===== src/rtl/csr_pkg.sv =====
// ============================================================================
// Module : csr_pkg
// Brief  : Machine-mode CSR addresses, op encodings, mstatus/mip bit indices
//          and interrupt cause codes shared by the CSR unit.
// Rev    : 1.0
// ============================================================================
`default_nettype none

package csr_pkg;

    localparam logic [11:0] CSR_MSTATUS   = 12'h300;
    localparam logic [11:0] CSR_MISA      = 12'h301;
    localparam logic [11:0] CSR_MIE       = 12'h304;
    localparam logic [11:0] CSR_MTVEC     = 12'h305;
    localparam logic [11:0] CSR_MSCRATCH  = 12'h340;
    localparam logic [11:0] CSR_MEPC      = 12'h341;
    localparam logic [11:0] CSR_MCAUSE    = 12'h342;
    localparam logic [11:0] CSR_MTVAL     = 12'h343;
    localparam logic [11:0] CSR_MIP       = 12'h344;
    localparam logic [11:0] CSR_MCYCLE    = 12'hB00;
    localparam logic [11:0] CSR_MINSTRET  = 12'hB02;
    localparam logic [11:0] CSR_MCYCLEH   = 12'hB80;
    localparam logic [11:0] CSR_MINSTRETH = 12'hB82;
    localparam logic [11:0] CSR_CYCLE     = 12'hC00;
    localparam logic [11:0] CSR_INSTRET   = 12'hC02;
    localparam logic [11:0] CSR_CYCLEH    = 12'hC80;
    localparam logic [11:0] CSR_INSTRETH  = 12'hC82;
    localparam logic [11:0] CSR_MHARTID   = 12'hF14;

    typedef enum logic [1:0] {
        CSR_OP_NONE = 2'b00,
        CSR_OP_RW   = 2'b01,
        CSR_OP_RS   = 2'b10,
        CSR_OP_RC   = 2'b11
    } csr_op_e;

    localparam int MSTATUS_MIE  = 3;
    localparam int MSTATUS_MPIE = 7;

    localparam int IRQ_MSI = 3;
    localparam int IRQ_MTI = 7;
    localparam int IRQ_MEI = 11;

    localparam logic [31:0] CAUSE_MSI = 32'h8000_0003;
    localparam logic [31:0] CAUSE_MTI = 32'h8000_0007;
    localparam logic [31:0] CAUSE_MEI = 32'h8000_000B;

endpackage

`default_nettype wire


===== src/rtl/csr_counter.sv =====
// ============================================================================
// Module : csr_counter
// Brief  : W-bit free-running/enabled counter with independent 32-bit half
//          writes; a write to either half suppresses that cycle's increment.
// Rev    : 1.0
// ============================================================================
`default_nettype none

module csr_counter #(
    parameter int W = 64
) (
    input  logic        clk,
    input  logic        rst_n,
    input  logic        inc,
    input  logic        wr_lo,
    input  logic        wr_hi,
    input  logic [31:0] wdata,
    output logic [63:0] value
);

    localparam int HI_W = (W > 32) ? W - 32 : 1;

    generate
        if (W > 32) begin : g_wide
            logic [31:0]     r_lo;
            logic [HI_W-1:0] r_hi;

            always_ff @(posedge clk or negedge rst_n) begin
                if (!rst_n) begin
                    r_lo <= '0;
                    r_hi <= '0;
                end else if (wr_lo) begin
                    r_lo <= wdata;
                end else if (wr_hi) begin
                    r_hi <= wdata[HI_W-1:0];
                end else if (inc) begin
                    {r_hi, r_lo} <= {r_hi, r_lo} + 1'b1;
                end
            end

            assign value = 64'({r_hi, r_lo});
        end else begin : g_narrow
            logic [W-1:0] r_cnt;

            // High-half writes have no storage but still cancel the increment.
            always_ff @(posedge clk or negedge rst_n) begin
                if (!rst_n) begin
                    r_cnt <= '0;
                end else if (wr_lo) begin
                    r_cnt <= wdata[W-1:0];
                end else if (!wr_hi && inc) begin
                    r_cnt <= r_cnt + 1'b1;
                end
            end

            assign value = 64'(r_cnt);
        end
    endgenerate

endmodule

`default_nettype wire


===== src/rtl/csr_unit.sv =====
// ============================================================================
// Module : csr_unit
// Brief  : Machine-mode CSR unit: Zicsr RMW ops, trap entry/mret stacking,
//          mcycle/minstret counters and prioritised interrupt reporting.
// Rev    : 1.0
// ============================================================================
`default_nettype none

module csr_unit
    import csr_pkg::*;
#(
    parameter int              XLEN      = 32,
    parameter int              COUNTER_W = 64,
    parameter logic [XLEN-1:0] HART_ID   = '0,
    parameter bit              SYNC_IRQ  = 1'b1,
    parameter logic [XLEN-1:0] MISA_VAL  = 32'h4000_0100
) (
    input  logic            clk,
    input  logic            rst_n,
    input  logic [11:0]     csr_addr,
    input  logic [1:0]      csr_op,
    input  logic [XLEN-1:0] csr_wdata,
    input  logic            csr_src_zero,
    output logic [XLEN-1:0] csr_rdata,
    output logic            csr_illegal,
    input  logic            instr_retire,
    input  logic            trap_take,
    input  logic [XLEN-1:0] trap_cause,
    input  logic [XLEN-1:0] trap_pc,
    input  logic [XLEN-1:0] trap_val,
    input  logic            mret,
    input  logic            irq_ext,
    input  logic            irq_timer,
    input  logic            irq_soft,
    output logic [XLEN-1:0] mtvec_out,
    output logic [XLEN-1:0] mepc_out,
    output logic            irq_pending,
    output logic [XLEN-1:0] irq_cause
);

    generate
        if (XLEN != 32 || COUNTER_W < 32 || COUNTER_W > 64) begin : g_bad_param
            $error("csr_unit: XLEN must be 32 and COUNTER_W in 32..64");
        end
    endgenerate

    csr_op_e         w_op;
    logic            r_mstatus_mie;
    logic            r_mstatus_mpie;
    logic [2:0]      r_mie_en;          // {MEIE, MTIE, MSIE}
    logic [XLEN-1:0] r_mtvec;
    logic [XLEN-1:0] r_mscratch;
    logic [XLEN-1:0] r_mepc;
    logic [XLEN-1:0] r_mcause;
    logic [XLEN-1:0] r_mtval;
    logic [2:0]      w_irq_sync;        // {ext, timer, soft}
    logic [XLEN-1:0] w_mstatus;
    logic [XLEN-1:0] w_mie;
    logic [XLEN-1:0] w_mip;
    logic [XLEN-1:0] w_pend;
    logic [XLEN-1:0] w_old;
    logic [XLEN-1:0] w_wval;
    logic            w_impl;
    logic            w_ro;
    logic            w_wr_try;
    logic            w_we;
    logic [63:0]     w_cycle;
    logic [63:0]     w_instret;

    assign w_op = csr_op_e'(csr_op);

    generate
        if (SYNC_IRQ) begin : g_sync
            logic [2:0] r_sync1;
            logic [2:0] r_sync2;
            always_ff @(posedge clk or negedge rst_n) begin
                if (!rst_n) begin
                    r_sync1 <= '0;
                    r_sync2 <= '0;
                end else begin
                    r_sync1 <= {irq_ext, irq_timer, irq_soft};
                    r_sync2 <= r_sync1;
                end
            end
            assign w_irq_sync = r_sync2;
        end else begin : g_direct
            assign w_irq_sync = {irq_ext, irq_timer, irq_soft};
        end
    endgenerate

    always_comb begin
        w_mstatus = '0;
        w_mstatus[12:11] = 2'b11;
        w_mstatus[MSTATUS_MIE]  = r_mstatus_mie;
        w_mstatus[MSTATUS_MPIE] = r_mstatus_mpie;
        w_mie = '0;
        w_mie[IRQ_MEI] = r_mie_en[2];
        w_mie[IRQ_MTI] = r_mie_en[1];
        w_mie[IRQ_MSI] = r_mie_en[0];
        w_mip = '0;
        w_mip[IRQ_MEI] = w_irq_sync[2];
        w_mip[IRQ_MTI] = w_irq_sync[1];
        w_mip[IRQ_MSI] = w_irq_sync[0];
    end

    always_comb begin
        w_impl = 1'b1;
        w_old  = '0;
        case (csr_addr)
            CSR_MSTATUS:               w_old = w_mstatus;
            CSR_MISA:                  w_old = MISA_VAL;
            CSR_MIE:                   w_old = w_mie;
            CSR_MTVEC:                 w_old = r_mtvec;
            CSR_MSCRATCH:              w_old = r_mscratch;
            CSR_MEPC:                  w_old = r_mepc;
            CSR_MCAUSE:                w_old = r_mcause;
            CSR_MTVAL:                 w_old = r_mtval;
            CSR_MIP:                   w_old = w_mip;
            CSR_MCYCLE, CSR_CYCLE:     w_old = w_cycle[31:0];
            CSR_MCYCLEH, CSR_CYCLEH:   w_old = w_cycle[63:32];
            CSR_MINSTRET, CSR_INSTRET: w_old = w_instret[31:0];
            CSR_MINSTRETH, CSR_INSTRETH: w_old = w_instret[63:32];
            CSR_MHARTID:               w_old = HART_ID;
            default:                   w_impl = 1'b0;
        endcase
    end

    always_comb begin
        w_wval = csr_wdata;
        case (w_op)
            CSR_OP_RS: w_wval = w_old | csr_wdata;
            CSR_OP_RC: w_wval = w_old & ~csr_wdata;
            default:   w_wval = csr_wdata;
        endcase
    end

    assign w_ro        = (csr_addr[11:10] == 2'b11) || (csr_addr == CSR_MISA);
    assign w_wr_try    = (w_op == CSR_OP_RW) ||
                         (((w_op == CSR_OP_RS) || (w_op == CSR_OP_RC)) && !csr_src_zero);
    assign csr_illegal = (w_op != CSR_OP_NONE) && (!w_impl || (w_wr_try && w_ro));
    assign csr_rdata   = ((w_op != CSR_OP_NONE) && w_impl) ? w_old : '0;
    assign w_we        = w_wr_try && w_impl && !w_ro && !trap_take && !mret;

    always_ff @(posedge clk or negedge rst_n) begin
        if (!rst_n) begin
            r_mstatus_mie  <= 1'b0;
            r_mstatus_mpie <= 1'b0;
            r_mie_en       <= '0;
            r_mtvec        <= '0;
            r_mscratch     <= '0;
            r_mepc         <= '0;
            r_mcause       <= '0;
            r_mtval        <= '0;
        end else if (trap_take) begin
            r_mepc         <= trap_pc & ~32'h3;
            r_mcause       <= trap_cause;
            r_mtval        <= trap_val;
            r_mstatus_mpie <= r_mstatus_mie;
            r_mstatus_mie  <= 1'b0;
        end else if (mret) begin
            r_mstatus_mie  <= r_mstatus_mpie;
            r_mstatus_mpie <= 1'b1;
        end else if (w_we) begin
            case (csr_addr)
                CSR_MSTATUS: begin
                    r_mstatus_mie  <= w_wval[MSTATUS_MIE];
                    r_mstatus_mpie <= w_wval[MSTATUS_MPIE];
                end
                CSR_MIE:      r_mie_en   <= {w_wval[IRQ_MEI], w_wval[IRQ_MTI], w_wval[IRQ_MSI]};
                // Reserved MODE encodings leave the previous MODE in place.
                CSR_MTVEC:    r_mtvec    <= {w_wval[XLEN-1:2], w_wval[1] ? r_mtvec[1:0] : w_wval[1:0]};
                CSR_MSCRATCH: r_mscratch <= w_wval;
                CSR_MEPC:     r_mepc     <= w_wval & ~32'h3;
                CSR_MCAUSE:   r_mcause   <= w_wval;
                CSR_MTVAL:    r_mtval    <= w_wval;
                default:      ;
            endcase
        end
    end

    csr_counter #(.W(COUNTER_W)) u_mcycle (
        .clk   (clk),
        .rst_n (rst_n),
        .inc   (1'b1),
        .wr_lo (w_we && (csr_addr == CSR_MCYCLE)),
        .wr_hi (w_we && (csr_addr == CSR_MCYCLEH)),
        .wdata (w_wval),
        .value (w_cycle)
    );

    csr_counter #(.W(COUNTER_W)) u_minstret (
        .clk   (clk),
        .rst_n (rst_n),
        .inc   (instr_retire),
        .wr_lo (w_we && (csr_addr == CSR_MINSTRET)),
        .wr_hi (w_we && (csr_addr == CSR_MINSTRETH)),
        .wdata (w_wval),
        .value (w_instret)
    );

    assign w_pend      = w_mip & w_mie;
    assign irq_pending = r_mstatus_mie && (|w_pend);

    always_comb begin
        irq_cause = '0;
        if (w_pend[IRQ_MEI])      irq_cause = CAUSE_MEI;
        else if (w_pend[IRQ_MSI]) irq_cause = CAUSE_MSI;
        else if (w_pend[IRQ_MTI]) irq_cause = CAUSE_MTI;
    end

    assign mtvec_out = r_mtvec;
    assign mepc_out  = r_mepc;

endmodule

`default_nettype wire


===== config.mk =====
export PLATFORM = ihp-sg13g2
export DESIGN_NAME = csr_unit
export DESIGN_NICKNAME = d
export VERILOG_FILES = /design/src/rtl/csr_pkg.sv /design/src/rtl/csr_counter.sv /design/src/rtl/csr_unit.sv
export SDC_FILE = /design/constraint.sdc
export NUM_CORES = 1
export LEC_CHECK = 0
export BUFFER_PORTS_ARGS = -buffer_cell sg13g2_buf_2
export CORE_MARGIN = 17
export CORE_UTILIZATION = 60
export CTS_CLUSTER_DIAMETER = 200
export CTS_CLUSTER_SIZE = 8
export DETAILED_ROUTE_END_ITERATION = 10
export PLACE_DENSITY_LB_ADDON = 0.05
export SLEW_MARGIN = 20
export SYNTH_ARGS = -nofsm -noshare
export SYNTH_HDL_FRONTEND = slang
export SYNTH_SLANG_ARGS = --single-unit

===== constraint.sdc =====
create_clock -name clk -period 2 [get_ports clk]
set_input_delay 0.3 -clock clk [delete_from_list [all_inputs] [get_ports clk]]
set_output_delay 0.3 -clock clk [all_outputs]
set_load 0.005 [all_outputs]

==> impl_metrics.tcl, run 1 <==
set metrics [dict create \
    maxCapViolations 0 \
    overflow 0 \
    use_metal4_pct 2.440 \
    synth_area_mm2 0.03727 \
    final_cell_area_mm2 0.04403 \
    hp-class "in -> reg" \
    clockRootBuffer "buf_8" \
    grt_max_degree 9 \
    hold_violations 0 \
    grt_pass1_vias 21790 \
    cp_num_buf_inv 6 \
    worst_pin_slew_ps 472.2 \
    slew_headroom_pct 81.17 \
    drv_slew 0 \
    max_freq_mhz 501.8 \
    setup_ws_ps 7.214 \
    synth_seq_cells 296 \
    peakVddDrop_mv 13.40 \
    path_max_fanout 8 \
    wl_per_cell_um 38.79 \
    synth_area_per_cell_um2 14.42 \
    die-area_mm2 0.08022 \
    pre_cts_ws_ps -156.4 \
    leakage_nw 1366 \
    yosys.area.top_type "dfrbpq_1" \
    cts_hold_buf 0 \
    ctsLongestPathBuffers 3 \
    yosys_warnings 1 \
    core-area_mm2 0.06109 \
    rsz0062_at_grt "true" \
    finalNetCount 3262 \
    numPortBuffers 248 \
    ctsHtreeMaxLevel 3 \
    area_growth_pct 18.15 \
    synth_most_common_cell "o21ai_1" \
    gp_congestion 0.6735 \
    firstDrtPassIters 5 \
    crit_path_max_incr_delay_ps 260 \
    cts_tree "built" \
    cp_top_family "buffers and inverters" \
    antennaDiodeCount 0 \
    finalSetupViolCount 0 \
    crit_required_ps 1700 \
    worstPathArrival_ps 1690 \
    dpl_cell_area_mm2 0.04141 \
    ys_top_cells_by_count "o21ai_1 (341), dfrbpq_1 (296), nand2_1 (218), buf_2 (173), a21oi_1 (161)" \
    drt_iter0_drc 2519 \
    endpoint_kind "primary output" \
    synthDistinctLibCells 37 \
    ant_nets 0 \
    grt_pass1_wl_um 171700 \
    netlist_top_cells_area "dfrbpq_1 (39%), o21ai_1 (8.3%), a22oi_1 (4.6%)" \
    cts-buffers-inserted 46 \
    grt.busiest_layer "Metal2" \
    grt_util_metal2_pct 44.10 \
    die_h_um 283.2 \
    clock_skew_ps 17.82 \
    seq_area_frac_synth_pct 38.91 \
    r2r_slack_ps 80 \
    final_util_pct 72.08 \
    drive_gt1_share_pct 20.05 \
    timing.critical_path.slowest_stage_cell "a221oi_1" \
    fp.dieW_um 283.2 \
    drv_fanout 0 \
    startpoint_type "input pin" \
    dp_hpwl_um 98750 \
    core.rowCount 65 \
    routed_wl_um 120700 \
    synth.top_cell.area_share_pct 38.91 \
    start_util_pct 61.01 \
    critical_path.cell_chain "buf_2, buf_8, nor3_2, buf_8, buf_1, nand3_1, a221oi_1, buf_1, nor4_1, nor2_1, buf_2" \
    period_share_pct 99.64 \
    synthCells 2585 \
    synth_ff_type "dfrbpq_1" \
    tns_ps 0 \
    cts.sinks 296 \
    whs_ps 79.66 \
    antenna_found_initial 0 \
    min_period_ps 1993 \
    path_class "in -> out" \
    drcViolationCount 0 \
    outcome "finished, final reports clean" \
    n_tap_cell 0 \
    gr-usage-metal3_pct 30.28 \
    clock_latency_ps 320 \
    vias_per_cell 7.544 \
    path_clk_slew_ps 30 \
    grt.total_usage_pct 18.85 \
    vias 23480 \
    power_density_mw_per_mm2 338.6 \
    boundaryPins 281 \
]
## layout by cell type (no fill, tap or decap), types with 39 or more instances in the layout
| cell type | netlist | layout |
|---|---|---|
| buf_16 | 0 | 42 |
| buf_4 | 94 | 71 |
| mux2_1 | 41 | 41 |
| buf_8 | 11 | 69 |
| nor2_1 | 110 | 106 |
| and2_1 | 61 | 58 |
| inv_1 | 68 | 67 |
| a21o_1 | 43 | 43 |
| o21ai_1 | 341 | 341 |
| nand3_1 | 136 | 136 |
| buf_1 | 144 | 372 |
| nor2b_1 | 65 | 60 |
| a221oi_1 | 83 | 83 |
| a22oi_1 | 158 | 158 |
| a21oi_1 | 161 | 157 |
| nor3_1 | 58 | 54 |
| and4_1 | 39 | 39 |
| buf_2 | 173 | 366 |
| nand4_1 | 67 | 67 |
| nand2_1 | 218 | 213 |
| dfrbpq_1 | 296 | 296 |
## state kept, by name, indices dropped and copies added, names as in the netlist
| register | cells |
|---|---|
| g_sync.r_sync1 | 3 |
| u_mcycle.g_wide.r_lo | 32 |
| r_mstatus_mie | 1 |
| g_sync.r_sync2 | 3 |
| u_minstret.g_wide.r_hi | 32 |
| mtvec_out | 31 |
| r_mcause | 32 |
| u_minstret.g_wide.r_lo | 32 |
| r_mscratch | 32 |
| r_mie_en | 3 |
| mepc_out | 30 |
| u_mcycle.g_wide.r_hi | 32 |
| r_mtval | 32 |
| r_mstatus_mpie | 1 |
## report_power, final
part | internal [mW] | total, mW | switching [mW]
Combinational | 0.550 | 1.36 | 0.812
Clock | 3.23 | 5.04 | 1.82
Sequential | 8.27 | 8.50 | 0.237
Total | 12.0 | 14.9 | 2.87
## metrics by stage
step / instances / power (mW)
detailed placement: 3033 / 9.838
floorplan: 2614 / 9.160
CTS: 3085 / 14.79
finish: 3112 / 14.91
global placement: 3033 / 9.807
global route: 3112 / 15.19
## worst paths after layout
check | from | endpoint | depth (start not counted)
max | csr_addr[0] | csr_rdata[17] | 11
min in group asynchronous | rst_n | u_mcycle.g_wide.r_lo[1] | 2
min | irq_timer | g_sync.r_sync1[1] | 1
max reg2reg | u_minstret.g_wide.r_lo[25] | u_minstret.g_wide.r_hi[14] | 7
max in group asynchronous | rst_n | r_mscratch[9] | 4
min reg2reg | g_sync.r_sync1[0] | g_sync.r_sync2[0] | 0
## routing by layer
| layer | up-vias | part of all wire, % | wire [µm] |
|---|---|---|---|
| Metal4 | 123 | 12 | 14550 |
| Metal1 | 10470 | - | - |
| Metal5 | - | 0.93 | 1125 |
| Metal2 | 10900 | 43 | 51670 |
| Metal3 | 1984 | 44 | 53380 |
## cell families (layout without fill, tap and decap cells)
| family | count (synthesis) | after routing | synth area share, % |
|---|---|---|---|
| and+or+nand+nor | 949 | 949 | 24.01 |
| AOI/OAI and AO/OA | 787 | 787 | 21.56 |
| buffers and inverters | 490 | 988 | 12.37 |
| DFF | 296 | 296 | 38.91 |
| muxes | 46 | 46 | 2.508 |
| xor gates and xnor gates | 16 | 16 | 0.6232 |
| other | 1 | 30 | 0.01948 |
## area by class of cell
cell class	instances	area, µm²
Multi-Input combinational cell	1798	18360
Fill cell	2870	17060
Sequential cell	296	14500
Timing Repair Buffer	871	8557
Clock buffer	49	2027
Inverter	68	372.0
Tie cell	30	217.7
## timing repair
| item | CTS | global route |
|---|---|---|
| gates cloned | 0 | 0 |
| setup buffers | 3 | 27 |
| endpoints found under the setup margin | 26 | 34 |
| resized for setup | 13 | 63 |
| pin swaps | 5 | 30 |
Note: power is estimated with default switching activity, not from simulation.
==> inputs of run 2 (changes only) <==
--- a/config.mk
+++ b/config.mk
@@ -5,9 +5,10 @@
 export SDC_FILE = /design/constraint.sdc
 export NUM_CORES = 1
 export LEC_CHECK = 0
+export ABC_AREA = 1
 export BUFFER_PORTS_ARGS = -buffer_cell sg13g2_buf_2
 export CORE_MARGIN = 17
-export CORE_UTILIZATION = 60
+export CORE_UTILIZATION = 34
 export CTS_CLUSTER_DIAMETER = 200
 export CTS_CLUSTER_SIZE = 8
 export DETAILED_ROUTE_END_ITERATION = 10
==> run 2 against run 1 <==
Effect of this change: the flow now finishes with violations (negative setup slack); synthesized cell count decreased by 4.1%; clock skew decreased by 11 ps; cell count increased by 10%; cell area increased by 13%; power increased by 6.5%; non-clock buffer count increased by 259; flip-flop and latch count unchanged; clock-buffer cell count unchanged; register-to-register slack got worse by 840 ps; combinational power increased by 24%; first-iteration DRC count decreased by 49%; area after synthesis decreased by 11%; largest cell class unchanged; highest routed layer is now Metal4.
==> impl_metrics.tcl, run 2 <==
set metrics [dict create \
    outcome "finished, violations left" \
    failed_checks "negative setup slack" \
    firstDrtPassIters 5 \
    grt_max_degree 9 \
    cts_tree "built" \
    path_clk_slew_ps 30 \
    vias 20940 \
    power_density_mw_per_mm2 320.3 \
    setup_ws_ps -759.2 \
    clock_skew_ps 6.601 \
    crit_required_ps 2160 \
    die-area_mm2 0.1194 \
    ctsLongestPathBuffers 3 \
    area_growth_pct 50.29 \
    drv_slew 0 \
    min_to "g_sync.r_sync1[1]" \
    dpl_cell_area_mm2 0.04106 \
    cp_num_buf_inv 5 \
    r2r_slack_ps -760 \
    ant_nets 0 \
    numPortBuffers 248 \
    synth_ff_type "dfrbpq_1" \
    period_share_pct 138.0 \
    gp_congestion 0.5837 \
    power.total_mw 15.88 \
    clockRootBuffer "buf_16" \
    ctsHtreeMaxLevel 3 \
    cts-buffers-inserted 46 \
    synth_mux_area_share_pct 0.1650 \
    timing.critical_path.slowest_stage_cell "dfrbpq_1" \
    cp_top_family "simple AND/OR/NAND/NOR gates" \
    synth_comb_area_leader "compound AO/OA/AOI/OAI gates" \
    grt_pass1_wl_um 171200 \
    vias_per_cell 6.100 \
    whs_ps 110.3 \
    maxCapViolations 0 \
    n_tap_cell 0 \
    final_cell_mix "buf_1 (493), buf_2 (359), dfrbpq_1 (295), inv_1 (262), a21oi_1 (242)" \
    synthCells 2480 \
    overflow 0 \
    worstPathArrival_ps 2920 \
    rsz0062_at_grt "true" \
    ys_top_cells_by_count "a21oi_1 (347), inv_1 (309), nor2_1 (305), dfrbpq_1 (296), nand2_1 (234)" \
    fp.dieW_um 345.5 \
    routed_wl_um 121600 \
    synth_area_per_cell_um2 13.30 \
    die_h_um 345.5 \
    boundaryPins 281 \
    hp-class "in -> reg" \
    start_util_pct 34.64 \
    drt_iter0_drc 1294 \
    netlist_top_cells_area "dfrbpq_1 (44%), a21oi_1 (9.5%), nor2_1 (6.7%)" \
    synth_most_common_cell "a21oi_1" \
    antenna_found_initial 0 \
    grt_pass1_vias 21410 \
    antennaDiodeCount 0 \
    yosys.area.top_type "dfrbpq_1" \
    hold_depth 1 \
    finalNetCount 3583 \
    drcViolationCount 0 \
    slew_headroom_pct 85.52 \
    worst_pin_slew_ps 363.0 \
    seq_area_frac_synth_pct 43.96 \
    dp_hpwl_um 98330 \
    crit_path_frequent_cell "nor3_2" \
    drive_gt1_share_pct 31.72 \
    cts.sinks 296 \
    worst_r2r_endpoint "u_mcycle.g_wide.r_hi[30]" \
    peakVddDrop_mv 8.580 \
    grt.total_usage_pct 12.94 \
    reg2reg_depth 24 \
    hold_violations 0 \
    path_class "reg -> reg" \
    reg2reg_from "u_mcycle.g_wide.r_lo[0]" \
    final_cell_area_mm2 0.04959 \
    min_from "irq_timer" \
    synth_xor_area_share_pct 2.332 \
    core.rowCount 81 \
    yosys_warnings 1 \
    path_max_fanout 3 \
    drv_fanout 0 \
    finalSetupViolCount 315 \
    synth-simple-area-share_pct 19.76 \
    max_freq_mhz 362.4 \
    min_period_ps 2759 \
    startpoint_type "flip-flop" \
    critical_path.cell_chain "nand3_1, nor3_2, nand4_1, buf_1, nor3_2, nand4_1, buf_4, nor3_2, nand3_1, nor2_2, nand2_2, buf_2, nor2_2, nand2_2, nor2_2, nand2_2, nor3_2, nand4_1, buf_2, inv_2, nand3_1, xnor2_1, o21ai_1, nand2_1" \
    clock_latency_ps 280 \
    crit_path_max_incr_delay_ps 180 \
    synthDistinctLibCells 32 \
    synth_compound_area_share_pct 22.57 \
    synth_area_mm2 0.03299 \
    wl_per_cell_um 35.43 \
    synth_seq_cells 296 \
    synth.top_cell.area_share_pct 43.96 \
    core-area_mm2 0.09523 \
    endpoint_kind "flip-flop" \
    layout_commonest_cell "buf_1" \
    leakage_nw 3268 \
]
run 2: cell count changes after synthesis, sizes merged, moves of 31 or more:
cell    change
a21oi     +185
a221oi     -62
and2       -47
and3       -37
and4       -38
buf       -167
inv       +244
mux2       -38
nand3      -75
nor2      +194
nor2b      -49
nor4       -31
o21ai     -148
xnor2      +45
run 2: how the worst max path moves through the flow:
stage	startpoint	to	slack, ps	depth (start not counted)
3_3_place_gp	csr_addr[8]	u_mcycle.g_wide.r_lo[21]	-630	21
5_1_grt	u_minstret.g_wide.r_lo[2]	u_minstret.g_wide.r_hi[30]	-990	25
4_1_cts	u_minstret.g_wide.r_lo[2]	u_minstret.g_wide.r_hi[26]	-600	24
2_1_floorplan	u_minstret.g_wide.r_lo[1]	u_minstret.g_wide.r_hi[29]	-640	27
6_report	u_mcycle.g_wide.r_lo[0]	u_mcycle.g_wide.r_hi[30]	-760	24
3_5_place_dp	u_mcycle.g_wide.r_lo[1]	u_mcycle.g_wide.r_hi[28]	-660	19
run 2: cell families (layout without fill, tap and decap cells):
| group | Yosys count | count (layout) |
|---|---|---|
| AOI/OAI and AO/OA | 765 | 765 |
| xor gates and xnor gates | 53 | 53 |
| buffers and inverters | 567 | 1491 |
| DFF | 296 | 296 |
| muxes | 3 | 3 |
| other | 1 | 30 |
| and+or+nand+nor | 795 | 795 |
run 2: per-layer routing:
layer / global-route usage (%) / wire [µm]
Metal2: 27.01 / 54370
Metal5: 0 / 0
Metal3: 24.29 / 62300
Metal4: 0.6647 / 4958
run 2: through the flow:
stage / utilization, % / worst slack, ps / TNS [ps] / cells
2_1_floorplan: - / -635.2 / -30640 / 2509
3_3_place_gp: 43.09 / -627.4 / -128320 / 3172
3_5_place_dp: 43.12 / -659.9 / -127540 / 3175
4_1_cts: 48.50 / -597.7 / -38930 / 3380
5_1_grt: 52.07 / -992.5 / -97280 / 3433
6_report: 52.07 / -759.2 / -62540 / 3433
run 2: layout make-up:
type | instances | area, µm²
inverters | 312 | 1907
flip-flops and latches | 296 | 14500
tie cells | 30 | 217.7
multi-input cells | 1616 | 16360
repair buffers | 1130 | 14380
clock buffers | 49 | 2223
fillers | 5555 | 45650
run 2: power by group:
| group | internal, mW | switching [mW] |
|---|---|---|
| registers | 8.42 | 0.251 |
| logic | 0.702 | 0.974 |
| clock network | 3.57 | 1.97 |
run 2: what timing repair did:
item                                    CTS  global route
resized for setup                       256           439
hold buffers                              0             0
setup buffers                           236           179
pin swaps                               112           162
endpoints found under the setup margin  247           320
==> inputs of run 3 (changes only) <==
--- a/config.mk
+++ b/config.mk
@@ -12,7 +12,7 @@
 export CTS_CLUSTER_DIAMETER = 200
 export CTS_CLUSTER_SIZE = 8
 export DETAILED_ROUTE_END_ITERATION = 10
-export PLACE_DENSITY_LB_ADDON = 0.05
+export PLACE_DENSITY_LB_ADDON = 0.1
 export SLEW_MARGIN = 20
 export SYNTH_ARGS = -nofsm -noshare
 export SYNTH_HDL_FRONTEND = slang
==> run 3 against run 2 <==
Effect of this change: the run still ends with negative setup slack unresolved; clock power barely moved; sequential share of layout area grew 1.9 points; global-route usage about the same; critical path type unchanged; critical endpoint is now u_minstret.g_wide.r_lo[19].
==> impl_metrics.tcl, run 3 (synthesized netlist as in run 2, its figures left out) <==
set metrics [dict create \
    path_clk_slew_ps 30 \
    seqPwrFrac_pct 55.1 \
    wl_per_cell_um 35.05 \
    grt_pass1_wl_um 172000 \
    hp-class "in -> reg" \
    p_sw_mw 3.102 \
    min_to "g_sync.r_sync1[2]" \
    r2r_slack_ps -910 \
    maxCapViolations 0 \
    ant_nets 0 \
    antenna_found_initial 0 \
    drv_fanout 0 \
    pre_cts_ws_ps -758.5 \
    numPortBuffers 248 \
    outcome "finished, violations left" \
    failed_checks "negative setup slack" \
    worstPathArrival_ps 3060 \
    power_frac_comb_pct 9.9 \
    rsz0062_at_grt "true" \
    hold_depth 1 \
    cts_tree "built" \
    finalSetupViolCount 194 \
    finalNetCount 3569 \
    grt_pass1_vias 21740 \
    period_share_pct 145.5 \
    min_period_ps 2910 \
    grt.total_usage_pct 12.93 \
    fill_cells 5782 \
    die_h_um 345.5 \
    clockRootBuffer "buf_16" \
    final_util_pct 48.96 \
    n_tap_cell 0 \
    ctsHtreeMaxLevel 3 \
    p_clk_share_pct 34.9 \
    crit_path_max_incr_delay_ps 180 \
    cts.sinks 296 \
    overflow 0 \
    min_from "irq_ext" \
    endpoint_kind "flip-flop" \
    fp.dieW_um 345.5 \
    start_util_pct 34.64 \
    core-area_mm2 0.09523 \
    tns_ps -66610 \
    vias_per_cell 6.178 \
    hold_violations 0 \
    area_growth_pct 41.31 \
    grt_max_degree 9 \
    worst_pin_slew_ps 320.2 \
    leakage_nw 3352 \
    layout_commonest_cell "buf_1" \
    path_max_fanout 2 \
    core.rowCount 81 \
    path_class "reg -> reg" \
    cts-buffers-inserted 46 \
    slew_headroom_pct 87.23 \
    clock_latency_ps 280 \
    max_freq_mhz 343.6 \
    ctsLongestPathBuffers 3 \
    peakVddDrop_mv 5.945 \
    sw_frac_of_total_pct 19.72 \
    reg2reg_from "u_minstret.g_wide.r_lo[1]" \
    gp_congestion 0.5863 \
    p_int_mw 12.62 \
    firstDrtPassIters 5 \
    power_density_mw_per_mm2 337.4 \
    vias 21120 \
    die-area_mm2 0.1194 \
    setup_ws_ps -910.0 \
    final_cell_mix "buf_1 (518), buf_2 (389), a21oi_1 (296), dfrbpq_1 (293), inv_1 (273)" \
    startpoint_type "flip-flop" \
    drcViolationCount 0 \
    boundaryPins 281 \
    timing.critical_path.slowest_stage_cell "dfrbpq_1" \
    routed_wl_um 119800 \
    clock_skew_ps 9.005 \
    drt_iter0_drc 1326 \
    reg2reg_depth 32 \
    drive_gt1_share_pct 26.85 \
    dp_hpwl_um 96980 \
    antennaDiodeCount 0 \
    crit_required_ps 2150 \
    crit_path_frequent_cell "buf_1" \
    worst_r2r_endpoint "u_minstret.g_wide.r_lo[19]" \
    drv_slew 0 \
]
==> run 3: timing repair <==
item	in CTS	in global routing
gates resized for setup	243	134
endpoints found under the setup margin	305	322
pin swaps	122	122
hold buffers	0	0
setup buffers	322	87
==> run 3: worst max path at each step <==
stage                                    from                          to  slack (ps)
finish              u_minstret.g_wide.r_lo[1]  u_minstret.g_wide.r_lo[19]        -910
global route        u_minstret.g_wide.r_lo[1]  u_minstret.g_wide.r_hi[26]       -1150
CTS                 u_minstret.g_wide.r_lo[0]  u_minstret.g_wide.r_hi[30]        -680
detailed placement                csr_addr[3]              r_mscratch[29]        -760
global placement                  csr_addr[3]   u_minstret.g_wide.r_hi[3]        -590
floorplan           u_minstret.g_wide.r_lo[1]  u_minstret.g_wide.r_hi[29]        -640
==> run 3: through the flow <==
step	total power [mW]	area [µm²]	cells	hold WS, ps
after floorplan	9.364	34670	2509	183.6
after global placement	10.16	40770	3161	189.3
after detailed placement	10.19	40800	3165	185.9
after CTS	15.68	46210	3461	49.95
after global routing	16.16	46620	3419	49.89
final	15.73	46620	3419	110.4
==> run 3: power by group through the flow <==
stage,Combinational (mW),Sequential (mW),Clock (mW)
after floorplan,0.768,8.60,0
after global placement,1.43,8.73,0
after detailed placement,1.46,8.73,0
after CTS,1.51,8.67,5.49
after global routing,1.73,8.71,5.72
final,1.56,8.67,5.50
==> run 3: final cells by class <==
type | instances | area, µm² | share of cell area [%]
multi-input combinational | 1616 | 15810 | 33.91
sequential | 296 | 14510 | 31.11
timing repair buffer | 1116 | 11970 | 25.68
clock buffer | 49 | 2223 | 4.767
inverter | 312 | 1892 | 4.059
tie | 30 | 217.7 | 0.4670
==> run 3: worst max-delay path: cells and delay by family (launching register included) <==
kind	cells	cell delay, ps
buf+inv	18	1290
flops	1	180
compound gates	2	200
simple gates	12	1100
==> run 3: routing by layer <==
layer | global-route usage [%] | routed length [µm] | up-vias
Metal5 | 0.04026 | 127 | -
Metal1 | - | - | 10400
Metal4 | 0.7814 | 6129 | 12
Metal3 | 23.21 | 59310 | 719
Metal2 | 28.15 | 54270 | 9995
